## src/rtl/riscv_mem_arbiter_if.sv

```systemverilog
// Bus bundle between the icache/dcache requesters, the arbiter and the backing memory port.
// The slave modport is the arbiter's view; master is the view of the surrounding caches and memory.
interface riscv_mem_arbiter_if #(
  parameter int ADDR_W = 32,
  parameter int DATA_W = 32
);
  logic              ic_req_valid;
  logic [ADDR_W-1:0] ic_req_addr;
  logic              ic_req_ready;
  logic              ic_resp_valid;
  logic [DATA_W-1:0] ic_resp_data;
  logic              ic_resp_last;

  logic              dc_req_valid;
  logic              dc_req_rw;
  logic [ADDR_W-1:0] dc_req_addr;
  logic [DATA_W-1:0] dc_req_wdata;
  logic [3:0]        dc_req_wmask;
  logic              dc_req_ready;
  logic              dc_resp_valid;
  logic [DATA_W-1:0] dc_resp_data;
  logic              dc_resp_last;

  logic              mem_req_valid;
  logic              mem_req_ready;
  logic              mem_req_rw;
  logic [ADDR_W-1:0] mem_req_addr;
  logic [DATA_W-1:0] mem_req_wdata;
  logic [3:0]        mem_req_wmask;
  logic              mem_resp_valid;
  logic [DATA_W-1:0] mem_resp_data;

  logic              busy;
  logic              protocol_err;

  modport slave (
    input  ic_req_valid, ic_req_addr,
    input  dc_req_valid, dc_req_rw, dc_req_addr, dc_req_wdata, dc_req_wmask,
    input  mem_req_ready, mem_resp_valid, mem_resp_data,
    output ic_req_ready, ic_resp_valid, ic_resp_data, ic_resp_last,
    output dc_req_ready, dc_resp_valid, dc_resp_data, dc_resp_last,
    output mem_req_valid, mem_req_rw, mem_req_addr, mem_req_wdata, mem_req_wmask,
    output busy, protocol_err
  );

  modport master (
    output ic_req_valid, ic_req_addr,
    output dc_req_valid, dc_req_rw, dc_req_addr, dc_req_wdata, dc_req_wmask,
    output mem_req_ready, mem_resp_valid, mem_resp_data,
    input  ic_req_ready, ic_resp_valid, ic_resp_data, ic_resp_last,
    input  dc_req_ready, dc_resp_valid, dc_resp_data, dc_resp_last,
    input  mem_req_valid, mem_req_rw, mem_req_addr, mem_req_wdata, mem_req_wmask,
    input  busy, protocol_err
  );
endinterface

```

## src/rtl/riscv_mem_arbiter.sv

```systemverilog
// Shares the single backing-memory port between icache refills and dcache misses/stores.
// One transaction at a time: grant in IDLE, hold the request in REQ, route beats back in RESP.
module riscv_mem_arbiter #(
  parameter int ADDR_W = 32,
  parameter int DATA_W = 32,
  parameter int BEATS  = 4,
  parameter int FAIR   = 0
) (
  input logic clk,
  input logic rst,
  riscv_mem_arbiter_if.slave bus
);

  localparam int LINE_BYTES = BEATS * 4;
  localparam int CNT_W      = (BEATS > 1) ? $clog2(BEATS) : 1;
  localparam logic [ADDR_W-1:0] LINE_MASK = ~ADDR_W'(LINE_BYTES - 1);
  localparam logic [ADDR_W-1:0] WORD_MASK = ~ADDR_W'(3);
  localparam logic [CNT_W-1:0]  LAST_BEAT = CNT_W'(BEATS - 1);

  typedef enum logic [1:0] {IDLE, REQ, RESP} state_t;
  typedef enum logic {OWN_IC, OWN_DC} owner_t;

  state_t            state_q, state_d;
  owner_t            owner_q, owner_d;
  owner_t            last_owner_q, last_owner_d;
  logic              rw_q, rw_d;
  logic [ADDR_W-1:0] addr_q, addr_d;
  logic [DATA_W-1:0] wdata_q, wdata_d;
  logic [3:0]        wmask_q, wmask_d;
  logic [CNT_W-1:0]  beat_q, beat_d;
  logic              busy_q, busy_d;
  logic              perr_q, perr_d;

  logic              grant_dc;
  logic              ic_ready, dc_ready;
  logic              resp_valid, resp_last;
  logic [DATA_W-1:0] resp_data;
  logic              req_active;

  // On a tie the dcache wins unless round-robin says it went last.
  assign grant_dc = bus.dc_req_valid &&
                    (!bus.ic_req_valid || (FAIR == 0) || (last_owner_q == OWN_IC));

  always_comb begin
    state_d      = state_q;
    owner_d      = owner_q;
    last_owner_d = last_owner_q;
    rw_d         = rw_q;
    addr_d       = addr_q;
    wdata_d      = wdata_q;
    wmask_d      = wmask_q;
    beat_d       = beat_q;
    perr_d       = perr_q;
    ic_ready     = 1'b0;
    dc_ready     = 1'b0;
    req_active   = 1'b0;
    resp_valid   = 1'b0;
    resp_last    = 1'b0;
    resp_data    = '0;

    case (state_q)
      IDLE: begin
        if (bus.mem_resp_valid) perr_d = 1'b1;
        if (grant_dc) begin
          dc_ready     = 1'b1;
          owner_d      = OWN_DC;
          last_owner_d = OWN_DC;
          rw_d         = bus.dc_req_rw;
          addr_d       = bus.dc_req_addr & (bus.dc_req_rw ? WORD_MASK : LINE_MASK);
          wdata_d      = bus.dc_req_rw ? bus.dc_req_wdata : '0;
          wmask_d      = bus.dc_req_rw ? bus.dc_req_wmask : 4'b0000;
          state_d      = REQ;
        end else if (bus.ic_req_valid) begin
          ic_ready     = 1'b1;
          owner_d      = OWN_IC;
          last_owner_d = OWN_IC;
          rw_d         = 1'b0;
          addr_d       = bus.ic_req_addr & LINE_MASK;
          wdata_d      = '0;
          wmask_d      = 4'b0000;
          state_d      = REQ;
        end
      end
      REQ: begin
        req_active = 1'b1;
        if (bus.mem_resp_valid) perr_d = 1'b1;
        if (bus.mem_req_ready) begin
          state_d = RESP;
          beat_d  = '0;
        end
      end
      RESP: begin
        if (bus.mem_resp_valid) begin
          resp_valid = 1'b1;
          if (rw_q) begin
            resp_last = 1'b1;
            state_d   = IDLE;
          end else begin
            resp_data = bus.mem_resp_data;
            resp_last = (beat_q == LAST_BEAT);
            if (beat_q == LAST_BEAT) begin
              state_d = IDLE;
              beat_d  = '0;
            end else begin
              beat_d = beat_q + 1'b1;
            end
          end
        end
      end
      default: state_d = IDLE;
    endcase

    busy_d = (state_d != IDLE);
  end

  always_ff @(posedge clk or posedge rst) begin
    if (rst) begin
      state_q      <= IDLE;
      owner_q      <= OWN_IC;
      last_owner_q <= OWN_IC;
      rw_q         <= 1'b0;
      addr_q       <= '0;
      wdata_q      <= '0;
      wmask_q      <= 4'b0000;
      beat_q       <= '0;
      busy_q       <= 1'b0;
      perr_q       <= 1'b0;
    end else begin
      state_q      <= state_d;
      owner_q      <= owner_d;
      last_owner_q <= last_owner_d;
      rw_q         <= rw_d;
      addr_q       <= addr_d;
      wdata_q      <= wdata_d;
      wmask_q      <= wmask_d;
      beat_q       <= beat_d;
      busy_q       <= busy_d;
      perr_q       <= perr_d;
    end
  end

  // Ready is combinational from the request, so hold it low while reset is asserted.
  assign bus.ic_req_ready  = ic_ready && !rst;
  assign bus.dc_req_ready  = dc_ready && !rst;

  assign bus.ic_resp_valid = resp_valid && (owner_q == OWN_IC);
  assign bus.ic_resp_last  = resp_last  && (owner_q == OWN_IC);
  assign bus.ic_resp_data  = (owner_q == OWN_IC) ? resp_data : '0;
  assign bus.dc_resp_valid = resp_valid && (owner_q == OWN_DC);
  assign bus.dc_resp_last  = resp_last  && (owner_q == OWN_DC);
  assign bus.dc_resp_data  = (owner_q == OWN_DC) ? resp_data : '0;

  assign bus.mem_req_valid = req_active;
  assign bus.mem_req_rw    = req_active && rw_q;
  assign bus.mem_req_addr  = req_active ? addr_q : '0;
  assign bus.mem_req_wdata = req_active ? wdata_q : '0;
  assign bus.mem_req_wmask = (req_active && rw_q) ? wmask_q : 4'b0000;

  assign bus.busy          = busy_q;
  assign bus.protocol_err  = perr_q;

endmodule

```

## src/flat_wrapper.sv

```systemverilog
// flat-port wrapper written by rule: the top's interface ports become plain ports
module riscv_mem_arbiter_flat 
#(
  parameter int ADDR_W = 32,
  parameter int DATA_W = 32,
  parameter int BEATS  = 4,
  parameter int FAIR   = 0
)
  (clk, rst, bus_ic_req_valid, bus_ic_req_addr, bus_dc_req_valid, bus_dc_req_rw, bus_dc_req_addr, bus_dc_req_wdata, bus_dc_req_wmask, bus_mem_req_ready, bus_mem_resp_valid, bus_mem_resp_data, bus_ic_req_ready, bus_ic_resp_valid, bus_ic_resp_data, bus_ic_resp_last, bus_dc_req_ready, bus_dc_resp_valid, bus_dc_resp_data, bus_dc_resp_last, bus_mem_req_valid, bus_mem_req_rw, bus_mem_req_addr, bus_mem_req_wdata, bus_mem_req_wmask, bus_busy, bus_protocol_err);
  riscv_mem_arbiter_if #(.ADDR_W(ADDR_W), .DATA_W(DATA_W)) bus_i ();
  input logic clk;
  input logic rst;
  input wire logic [$bits(bus_i.ic_req_valid)-1:0] bus_ic_req_valid;
  input wire logic [$bits(bus_i.ic_req_addr)-1:0] bus_ic_req_addr;
  input wire logic [$bits(bus_i.dc_req_valid)-1:0] bus_dc_req_valid;
  input wire logic [$bits(bus_i.dc_req_rw)-1:0] bus_dc_req_rw;
  input wire logic [$bits(bus_i.dc_req_addr)-1:0] bus_dc_req_addr;
  input wire logic [$bits(bus_i.dc_req_wdata)-1:0] bus_dc_req_wdata;
  input wire logic [$bits(bus_i.dc_req_wmask)-1:0] bus_dc_req_wmask;
  input wire logic [$bits(bus_i.mem_req_ready)-1:0] bus_mem_req_ready;
  input wire logic [$bits(bus_i.mem_resp_valid)-1:0] bus_mem_resp_valid;
  input wire logic [$bits(bus_i.mem_resp_data)-1:0] bus_mem_resp_data;
  output wire logic [$bits(bus_i.ic_req_ready)-1:0] bus_ic_req_ready;
  output wire logic [$bits(bus_i.ic_resp_valid)-1:0] bus_ic_resp_valid;
  output wire logic [$bits(bus_i.ic_resp_data)-1:0] bus_ic_resp_data;
  output wire logic [$bits(bus_i.ic_resp_last)-1:0] bus_ic_resp_last;
  output wire logic [$bits(bus_i.dc_req_ready)-1:0] bus_dc_req_ready;
  output wire logic [$bits(bus_i.dc_resp_valid)-1:0] bus_dc_resp_valid;
  output wire logic [$bits(bus_i.dc_resp_data)-1:0] bus_dc_resp_data;
  output wire logic [$bits(bus_i.dc_resp_last)-1:0] bus_dc_resp_last;
  output wire logic [$bits(bus_i.mem_req_valid)-1:0] bus_mem_req_valid;
  output wire logic [$bits(bus_i.mem_req_rw)-1:0] bus_mem_req_rw;
  output wire logic [$bits(bus_i.mem_req_addr)-1:0] bus_mem_req_addr;
  output wire logic [$bits(bus_i.mem_req_wdata)-1:0] bus_mem_req_wdata;
  output wire logic [$bits(bus_i.mem_req_wmask)-1:0] bus_mem_req_wmask;
  output wire logic [$bits(bus_i.busy)-1:0] bus_busy;
  output wire logic [$bits(bus_i.protocol_err)-1:0] bus_protocol_err;
  assign bus_i.ic_req_valid = bus_ic_req_valid;
  assign bus_i.ic_req_addr = bus_ic_req_addr;
  assign bus_i.dc_req_valid = bus_dc_req_valid;
  assign bus_i.dc_req_rw = bus_dc_req_rw;
  assign bus_i.dc_req_addr = bus_dc_req_addr;
  assign bus_i.dc_req_wdata = bus_dc_req_wdata;
  assign bus_i.dc_req_wmask = bus_dc_req_wmask;
  assign bus_i.mem_req_ready = bus_mem_req_ready;
  assign bus_i.mem_resp_valid = bus_mem_resp_valid;
  assign bus_i.mem_resp_data = bus_mem_resp_data;
  assign bus_ic_req_ready = bus_i.ic_req_ready;
  assign bus_ic_resp_valid = bus_i.ic_resp_valid;
  assign bus_ic_resp_data = bus_i.ic_resp_data;
  assign bus_ic_resp_last = bus_i.ic_resp_last;
  assign bus_dc_req_ready = bus_i.dc_req_ready;
  assign bus_dc_resp_valid = bus_i.dc_resp_valid;
  assign bus_dc_resp_data = bus_i.dc_resp_data;
  assign bus_dc_resp_last = bus_i.dc_resp_last;
  assign bus_mem_req_valid = bus_i.mem_req_valid;
  assign bus_mem_req_rw = bus_i.mem_req_rw;
  assign bus_mem_req_addr = bus_i.mem_req_addr;
  assign bus_mem_req_wdata = bus_i.mem_req_wdata;
  assign bus_mem_req_wmask = bus_i.mem_req_wmask;
  assign bus_busy = bus_i.busy;
  assign bus_protocol_err = bus_i.protocol_err;
  riscv_mem_arbiter #(.ADDR_W(ADDR_W), .DATA_W(DATA_W), .BEATS(BEATS), .FAIR(FAIR)) u_core (.clk(clk), .rst(rst), .bus(bus_i));
endmodule
```

## config.mk

```make
export PLATFORM = ihp-sg13g2
export DESIGN_NAME = riscv_mem_arbiter_flat
export DESIGN_NICKNAME = d
export VERILOG_FILES = /design/src/rtl/riscv_mem_arbiter_if.sv /design/src/rtl/riscv_mem_arbiter.sv /design/src/flat_wrapper.sv
export SDC_FILE = /design/constraint.sdc
export NUM_CORES = 1
export LEC_CHECK = 0
export BUFFER_PORTS_ARGS = -buffer_cell sg13g2_buf_2
export CAP_MARGIN = 20
export CORE_AREA = 18 18 155 158
export DETAILED_ROUTE_END_ITERATION = 12
export DIE_AREA = 0 0 173 176
export PLACE_DENSITY = 0.85
export SLEW_MARGIN = 10
export SYNTH_ARGS = -nofsm -noshare
export SYNTH_HDL_FRONTEND = slang
export SYNTH_SLANG_ARGS = --single-unit
```

## constraint.sdc

```tcl
create_clock -name clk -period 2.8 [get_ports clk]
set_input_delay 0.7 -clock clk [delete_from_list [all_inputs] [get_ports clk]]
set_output_delay 0.7 -clock clk [all_outputs]
set_load 0.01 [all_outputs]
```

==> Word level (Yosys, flattened, before mapping) <==
Index checks and enable logic that the tools add are counted.
{ "totals": {"ff_bits": 76, "latch_bits": 0, "mem_bits_rw": 0, "rom_bits": 0, "in_bits": 139, "out_inout_bits": 142, "word_cells": 77, "mem_count": 0} }
{ "op_classes": {"addsub": 1, "mul": 0, "div_mod_pow": 0, "n_lt_le_gt_ge": 0, "eq_ne": 6, "shift": 0, "n_mux": 43, "n_bitwise": 2, "reduce_logical": 16} }
{ "ops": {"columns": ["cell", "n"], "rows": [
  ["32-bit two-way mux", 12],
  ["32-bit AND", 1],
  ["2-bit two-way mux", 10],
  ["4-bit two-way mux", 5],
  ["1-bit two-way mux", 14],
  ["1-bit logical AND", 7],
  ["2-bit != test (second input constant)", 3],
  ["2-bit one-hot mux with 3 select lines", 1],
  ["2-bit nonzero test", 3],
  ["2-bit equality test (second input constant)", 2],
  ["2-bit one-hot mux with 2 select lines", 1],
  ["2-bit AND reduction", 2],
  ["4-bit AND reduction", 1],
  ["2-bit by 1-bit adder with 2-bit output (second input constant)", 1],
  ["2-bit by 1-bit equality test with 1-bit output (second input constant)", 1],
  ["2-bit logical NOT", 1],
  ["2-bit OR reduction", 1],
  ["1-bit logical NOT", 1],
  ["1-bit NOT", 1]
]} }

==> Longest topological paths before layout <==
Gate-level depths: netlist (run 1).
{ "depth": {"depth_word": 6, "mapped_depth": 8, "mapped_depth_nobuf": 5} }

==> Worst setup path after synthesis (run 1) <==
OpenSTA, ideal clock, no wires.
{ "synth_timing": {"path_kind": "input port to output port", "from": "in rst", "to": "out bus_dc_req_ready", "t_arrival_ns": 2.057, "required_time_ns": 2.100, "path_slack_ns": 0.043, "cell_stages": 2, "path_buffers": 0, "cell_sequence": "inv_1 -> and2_1"} }
{ "synth_via": {"elab_chain_len": 2} }
{ "synth_rtl": {"columns": ["element", "line", "source"], "rows": [
  ["from (decl)", "flat_wrapper.sv:12", "input logic rst;"],
  ["1-bit logical NOT (no line)", null, null],
  ["1-bit logical AND", "riscv_mem_arbiter.sv:144", "assign bus.dc_req_ready = dc_ready && !rst;"],
  ["to (decl)", "flat_wrapper.sv:27", "output wire logic [$bits(bus_i.dc_req_ready)-1:0] bus_dc_req_ready;"]
]} }
Every way passes these cells.

==> Final worst setup path (run 1) <==
{ "layout_timing": {"from": "in bus_mem_resp_valid", "to": "out bus_ic_resp_data[4]"} }
{ "layout_via": {"elab_chain_len": 3} }
{ "layout_rtl": {"columns": ["element", "line", "source"], "rows": [
  ["from (decl)", "flat_wrapper.sv:21", "input wire logic [$bits(bus_i.mem_resp_valid)-1:0] bus_mem_resp_valid;"],
  ["32-bit two-way mux", "riscv_mem_arbiter.sv:93", "if (bus.mem_resp_valid) begin"],
  ["32-bit two-way mux", "riscv_mem_arbiter.sv:61", "case (state_q)"],
  ["32-bit two-way mux", "riscv_mem_arbiter.sv:148", "assign bus.ic_resp_data = (owner_q == OWN_IC) ? resp_data : '0;"],
  ["to (decl)", "flat_wrapper.sv:25", "output wire logic [$bits(bus_i.ic_resp_data)-1:0] bus_ic_resp_data;"]
]} }
Every way passes these cells.

==> reports/summary.txt, run 1 <==
Total CTS buffers = 17
Violated checks = max-fanout violations
Post-DP HPWL = 17300 um
Largest net degree at the start of global routing = 17
Post-CTS resize count = 0
Final WL = 20300 um
Die Wd = 173 um
Starting density of the core = 41.3%
Multi-input gate area = 3280 sq um
Synth cell types = 24
Pwr per Cell Area = 412 nW/um^2
Final setup margin = 0.375 ns
Latest clock arrival within the worst-skew pair = 0.33 ns
Root cell of the clock tree = buf_4
WL Metal3 = 9310 um
Core ar. = 18600 sq um
Run status = finished, violations left
Antenna violations before repair = 0
Clk pin slew, worst setup/hold paths = 0.03 ns
# diodes = 0
Fin. max-slew vios = 0
Max-Cap Viols = 0
CTS H-tree lvls = 4
P_leak = 562 nW
First-pass GRT wire length = 30000 um
Cells after synthesis = 463
Layout fillers = 1066
Worst Setup Start Kind = input pin
Slowest-stage cell, CP = nand3b_1
ANT nets after route = 0
WL Metal2 = 10800 um
Sink Count = 74
TritonRoute pass-1 iters = 4
Synth area leaders = dfrbpq_1 (47%), mux2_1 (13%), and2_1 (11%), nand4_1 (5.4%), o21ai_1 (4.6%)
Cell taking the most area after synthesis = dfrbpq_1
Vias in the first global route = 4228
Cell Rows = 36
Pre-CTS setup slack = 0.361 ns
CTS tree = done
Final setup TNS = 0 ns
All-Layer GR Usage = 8.76%
Drt via density = 5.11
Most used DFF post-synth = dfrbpq_1
CP Cell Sequence = buf_2 > nand3b_1 > nor3_2 > buf_1 > buf_1 > and2_1 > buf_2
Worst slew margin = 87.7%
Register area = 3630 sq um
Die H = 176 um
Syn_area_per_cell = 16.6 sq um
Fin crit share = 86.6%
Peak VDD IR = 5.62 mV
Share of cells above drive strength 1 = 37.3%
GRT busiest layer = Metal2
Yosys top cell area share = 47.3%
Max-fanout violation count = 1
Setup bufs post-CTS = 0
Clock Skew = 0.00329 ns
CTS max path bufs = 2
Slowest stage delay, CP = 0.22 ns
Final #Nets = 916
CTS Hold Bufs = 0
GR Layer Usage Metal3 = 14.4%
Via Count = 3994
Peak Freq = 412 MHz
Routability Congestion = 0.606
Metal4 Track Usage GR = 0.0150%
Mapped Area = 7670 sq um
Arr. time, crit path = 1.73 ns
Crit path max fanout = 8
Die Area = 30400 sq um
Worst setup EP type = output port
Hold Crit Class = register to register
Post-synthesis sequential area ratio = 47.3%
Area grow syn2layout = 37.2%
Initial DRC count = 180
Worst path required time = 2.10 ns
FF+latch count, synth = 74
Synth Warn # = 1
Metal2 Usage GRT = 21.5%
Worst-Margin Slew = 0.308 ns
RSZ-0062 raised after global routing = false
WHS = 0.286 ns
# IOs = 281
Wire per inst = 26.0 um
Remaining DRCs = 0
Final hold violations = 0
Final min period = 2.43 ns
Routed length on Metal4 = 159 um
Buffers on Ports = 272
GR Overflow Total = 0
N_taps = 0
Setup-failing EPs final = 0
CP Class = input pin to output port
worst max-delay path, delay by kind of cell:
kind	cells	cell delay, ns
and+or+nand+nor	3	0.51
buffers and inverters	4	0.52
final cells by class:
class                      count  area share [%]
clock buffer                  17            3.72
clock inverter                 6           0.310
inverter                      44            2.28
multi-input combinational    301            31.2
sequential                    74            34.5
tie                            2           0.138
timing repair buffer         337            27.9
sequential cells by signal (all words and copies together) (netlist names):
signal	count
u_core.bus.busy	1
u_core.bus.protocol_err	1
u_core.state_q	2
u_core.wmask_q	4
u_core.beat_q	2
u_core.wdata_q	32
u_core.rw_q	1
u_core.addr_q	30
u_core.owner_q	1
cell usage after synthesis (3+ instances only):
cell,instances
nor2b_1,3
o21ai_1,39
mux2_1,56
buf_1,23
a21o_1,5
nor3_1,8
inv_1,44
and2_1,96
buf_8,11
nand4_1,38
dfrbpq_1,74
nor2_1,40
buf_2,7
nand2b_1,4
a21oi_1,3
through the flow:
stage	utilization, %	power, mW	area [sq um]	cells
final	56.7	4.33	10500	781
after global routing	56.7	4.58	10500	781
after CTS	56.7	4.37	10500	781
after detailed placement	54.4	3.63	10100	758
after global placement	54.4	3.60	10100	758
after floorplan	-	3.16	7680	464
cells by family (layout without fill, tap and decap cells):
logic type / Yosys count / after routing / share of synthesized area, %
simple gates: 196 / 196 / 23.4
buf+inv: 87 / 404 / 9.89
flops: 74 / 74 / 47.3
mux: 56 / 56 / 13.2
compound gates: 49 / 49 / 6.13
other cells: 1 / 2 / 0.0946
routing by layer:
metal   part of all wire (%)  vias up
Metal1                     -     2214
Metal2                    53     1730
Metal3                    46       48
Metal4                  0.78        2
Metal5                 0.079        -
worst paths after layout:
| kind | from | end | slack (ns) | cells after the start |
|---|---|---|---|---|
| hold / removal | u_core.bus.protocol_err | u_core.bus.protocol_err | 0.29 | 1 |
| setup reg to reg | u_core.state_q[0] | u_core.addr_q[11] | 1.26 | 5 |
| hold reg to reg | u_core.bus.protocol_err | u_core.bus.protocol_err | 0.29 | 1 |
| max in group asynchronous | rst | u_core.wdata_q[18] | 1.20 | 6 |
| setup / recovery | bus_mem_resp_valid | bus_ic_resp_data[4] | 0.37 | 7 |
| min in group asynchronous | rst | u_core.addr_q[6] | 0.71 | 2 |
where the power goes:
group / switching (mW) / internal (mW)
registers: 0.128 / 2.08
logic: 0.734 / 0.669
clock network: 0.285 / 0.436
layout by cell type (no fill, tap or decap), types with 16 or more instances in the layout:
master and count:
nor2_1 40, nand4_1 38, buf_1 65, buf_2 272
inv_1 50, dfrbpq_1 74, mux2_1 56, and2_1 96
buf_8 16, o21ai_1 39
No activity file was read; power rests on OpenSTA's default activity.
==> run 2, diff against run 1 <==
--- a/config.mk
+++ b/config.mk
@@ -8,6 +8,7 @@
 export BUFFER_PORTS_ARGS = -buffer_cell sg13g2_buf_2
 export CAP_MARGIN = 20
 export CORE_AREA = 18 18 155 158
+export CTS_BUF_LIST = sg13g2_buf_4
 export DETAILED_ROUTE_END_ITERATION = 12
 export DIE_AREA = 0 0 173 176
 export PLACE_DENSITY = 0.85
==> reports/summary.txt, run 2 (same netlist as run 1, synthesis figures left out) <==
Run status = finished, violations left
Violated checks = max-fanout violations
Clock Skew = 0.00495 ns
Post-DP HPWL = 17300 um
Non-filler cells, final = 781
Final hold violations = 0
Final setup margin = 0.373 ns
WL Metal2 = 10700 um
Antenna violations before repair = 0
Power share of the clock group = 11.5%
Biggest regs = u_core.wdata_q (32), u_core.addr_q (30), u_core.wmask_q (4)
Hold Path Stages = 1
Crit path max fanout = 8
Wire per inst = 25.9 um
Post-CTS resize count = 0
Int Power = 2.97 mW
CTS max path bufs = 2
Vias in the first global route = 4221
Total CTS buffers = 17
Core ar. = 18600 sq um
Final WL = 20300 um
Worst-Margin Slew = 0.311 ns
# diodes = 0
Worst Setup Start Kind = input pin
Peak Freq = 412 MHz
CTS H-tree lvls = 4
Final Power = 4.07 mW
Area grow syn2layout = 35.3%
Worst R2R Start = u_core.state_q[0]
Starting density of the core = 41.3%
All-Layer GR Usage = 8.71%
Sequential cell fraction of total power = 54.1%
Arr. time, crit path = 1.73 ns
CTS Hold Bufs = 0
Worst setup EP type = output port
Most frequent cells in the layout = buf_2 (272), and2_1 (96), dfrbpq_1 (74), buf_1 (65), mux2_1 (56)
Sink Count = 74
R2R depth = 5
Max-fanout violation count = 1
Max-Cap Viols = 0
Multi-input gate area = 3280 sq um
Latest clock arrival within the worst-skew pair = 0.28 ns
Worst slew margin = 87.6%
Min-Delay Endpoint = u_core.bus.protocol_err
Setup-failing EPs final = 0
Share of cells above drive strength 1 = 37.3%
Commonest non-fill, non-tap cell in the layout = buf_2
Final #Nets = 916
Peak VDD IR = 3.88 mV
Logic gate share of total power = 34.4%
WL Metal3 = 9360 um
# IOs = 281
Final min period = 2.43 ns
Pre-CTS setup slack = 0.361 ns
Via Count = 3981
First-pass GRT wire length = 29900 um
Routability Congestion = 0.606
Register area = 3630 sq um
Die Area = 30400 sq um
Die H = 176 um
Hold_sp = u_core.bus.protocol_err
Hold Crit Class = register to register
TritonRoute pass-1 iters = 5
Final Core Density = 55.9%
RSZ-0062 raised after global routing = false
GR Overflow Total = 0
Clk pin slew, worst setup/hold paths = 0.04 ns
Switching pwr = 1.10 mW
Cell Rows = 36
P_leak = 566 nW
Worst path required time = 2.10 ns
Final setup TNS = 0 ns
Sw Ratio = 27.0%
Initial DRC count = 164
N_taps = 0
Root cell of the clock tree = buf_4
Layout fillers = 1080
CP Class = input pin to output port
Remaining DRCs = 0
Biggest register = u_core.wdata_q
R2r endpoint = u_core.addr_q[11]
Die Wd = 173 um
Max reg flops = 32
Routed length on Metal4 = 182 um
Fin. max-slew vios = 0
Fin crit share = 86.7%
Pwr per Cell Area = 392 nW/um^2
Largest net degree at the start of global routing = 17
ANT nets after route = 0
Drt via density = 5.10
R2R setup slack = 1.25 ns
CTS tree = done
Buffers on Ports = 272
Dpl cells = 758
Setup bufs post-CTS = 0
## run 2: cell count changes in the layout (fill, tap and decap cells not counted)
| cell | delta |
|---|---|
| buf_4 | +16 |
| buf_8 | -16 |
## run 2: layer usage
layer   up-vias  GRT usage [%]  share of wire [%]
Metal2     1719           21.3                 53
Metal4        2         0.0150               0.90
Metal1     2213              -                  -
Metal3       47           14.3                 46
Metal5        -              0              0.030
## run 2: through the flow
step / hold WS [ns] / cell area, sq um
after global placement: 0.273 / 10100
final: 0.289 / 10400
after global routing: 0.306 / 10400
after CTS: 0.288 / 10400
after floorplan: 0.279 / 7680
after detailed placement: 0.274 / 10100
## run 2: final cells by class
cell class / instances / area share [%]
Sequential cell: 74 / 34.9
Multi-Input combinational cell: 301 / 31.6
Timing Repair Buffer: 337 / 28.3
Clock buffer: 17 / 2.38
Inverter: 44 / 2.31
Clock inverter: 6 / 0.315
Tie cell: 2 / 0.140
## run 2: power by group through the flow
stage               combinational (mW)  sequential (mW)  clock (mW)
detailed placement                1.41             2.22           0
global route                      1.56             2.23       0.522
CTS                               1.42             2.21       0.486
floorplan                        0.981             2.18           0
global placement                  1.39             2.21           0
finish                            1.40             2.20       0.467
## run 2: worst max path at each step
| stage | startpoint | end | slack [ns] | depth (start not counted) |
|---|---|---|---|---|
| 3_5_place_dp | bus_mem_resp_valid | bus_dc_resp_data[12] | 0.36 | 7 |
| 5_1_grt | bus_mem_resp_valid | bus_dc_resp_data[11] | 0.25 | 7 |
| 6_report | bus_mem_resp_valid | bus_dc_resp_data[12] | 0.37 | 7 |
| 4_1_cts | bus_mem_resp_valid | bus_dc_resp_data[12] | 0.36 | 7 |
| 2_1_floorplan | rst | bus_dc_req_ready | 0.04 | 2 |
| 3_3_place_gp | bus_mem_resp_valid | bus_dc_resp_data[15] | 0.40 | 7 |
## run 2: critical path, cell delays in order
cell	delay [ns]
buf_2	0.07
nand3b_1	0.22
nor3_2	0.23
buf_1	0.20
buf_1	0.13
and2_1	0.10
buf_2	0.08
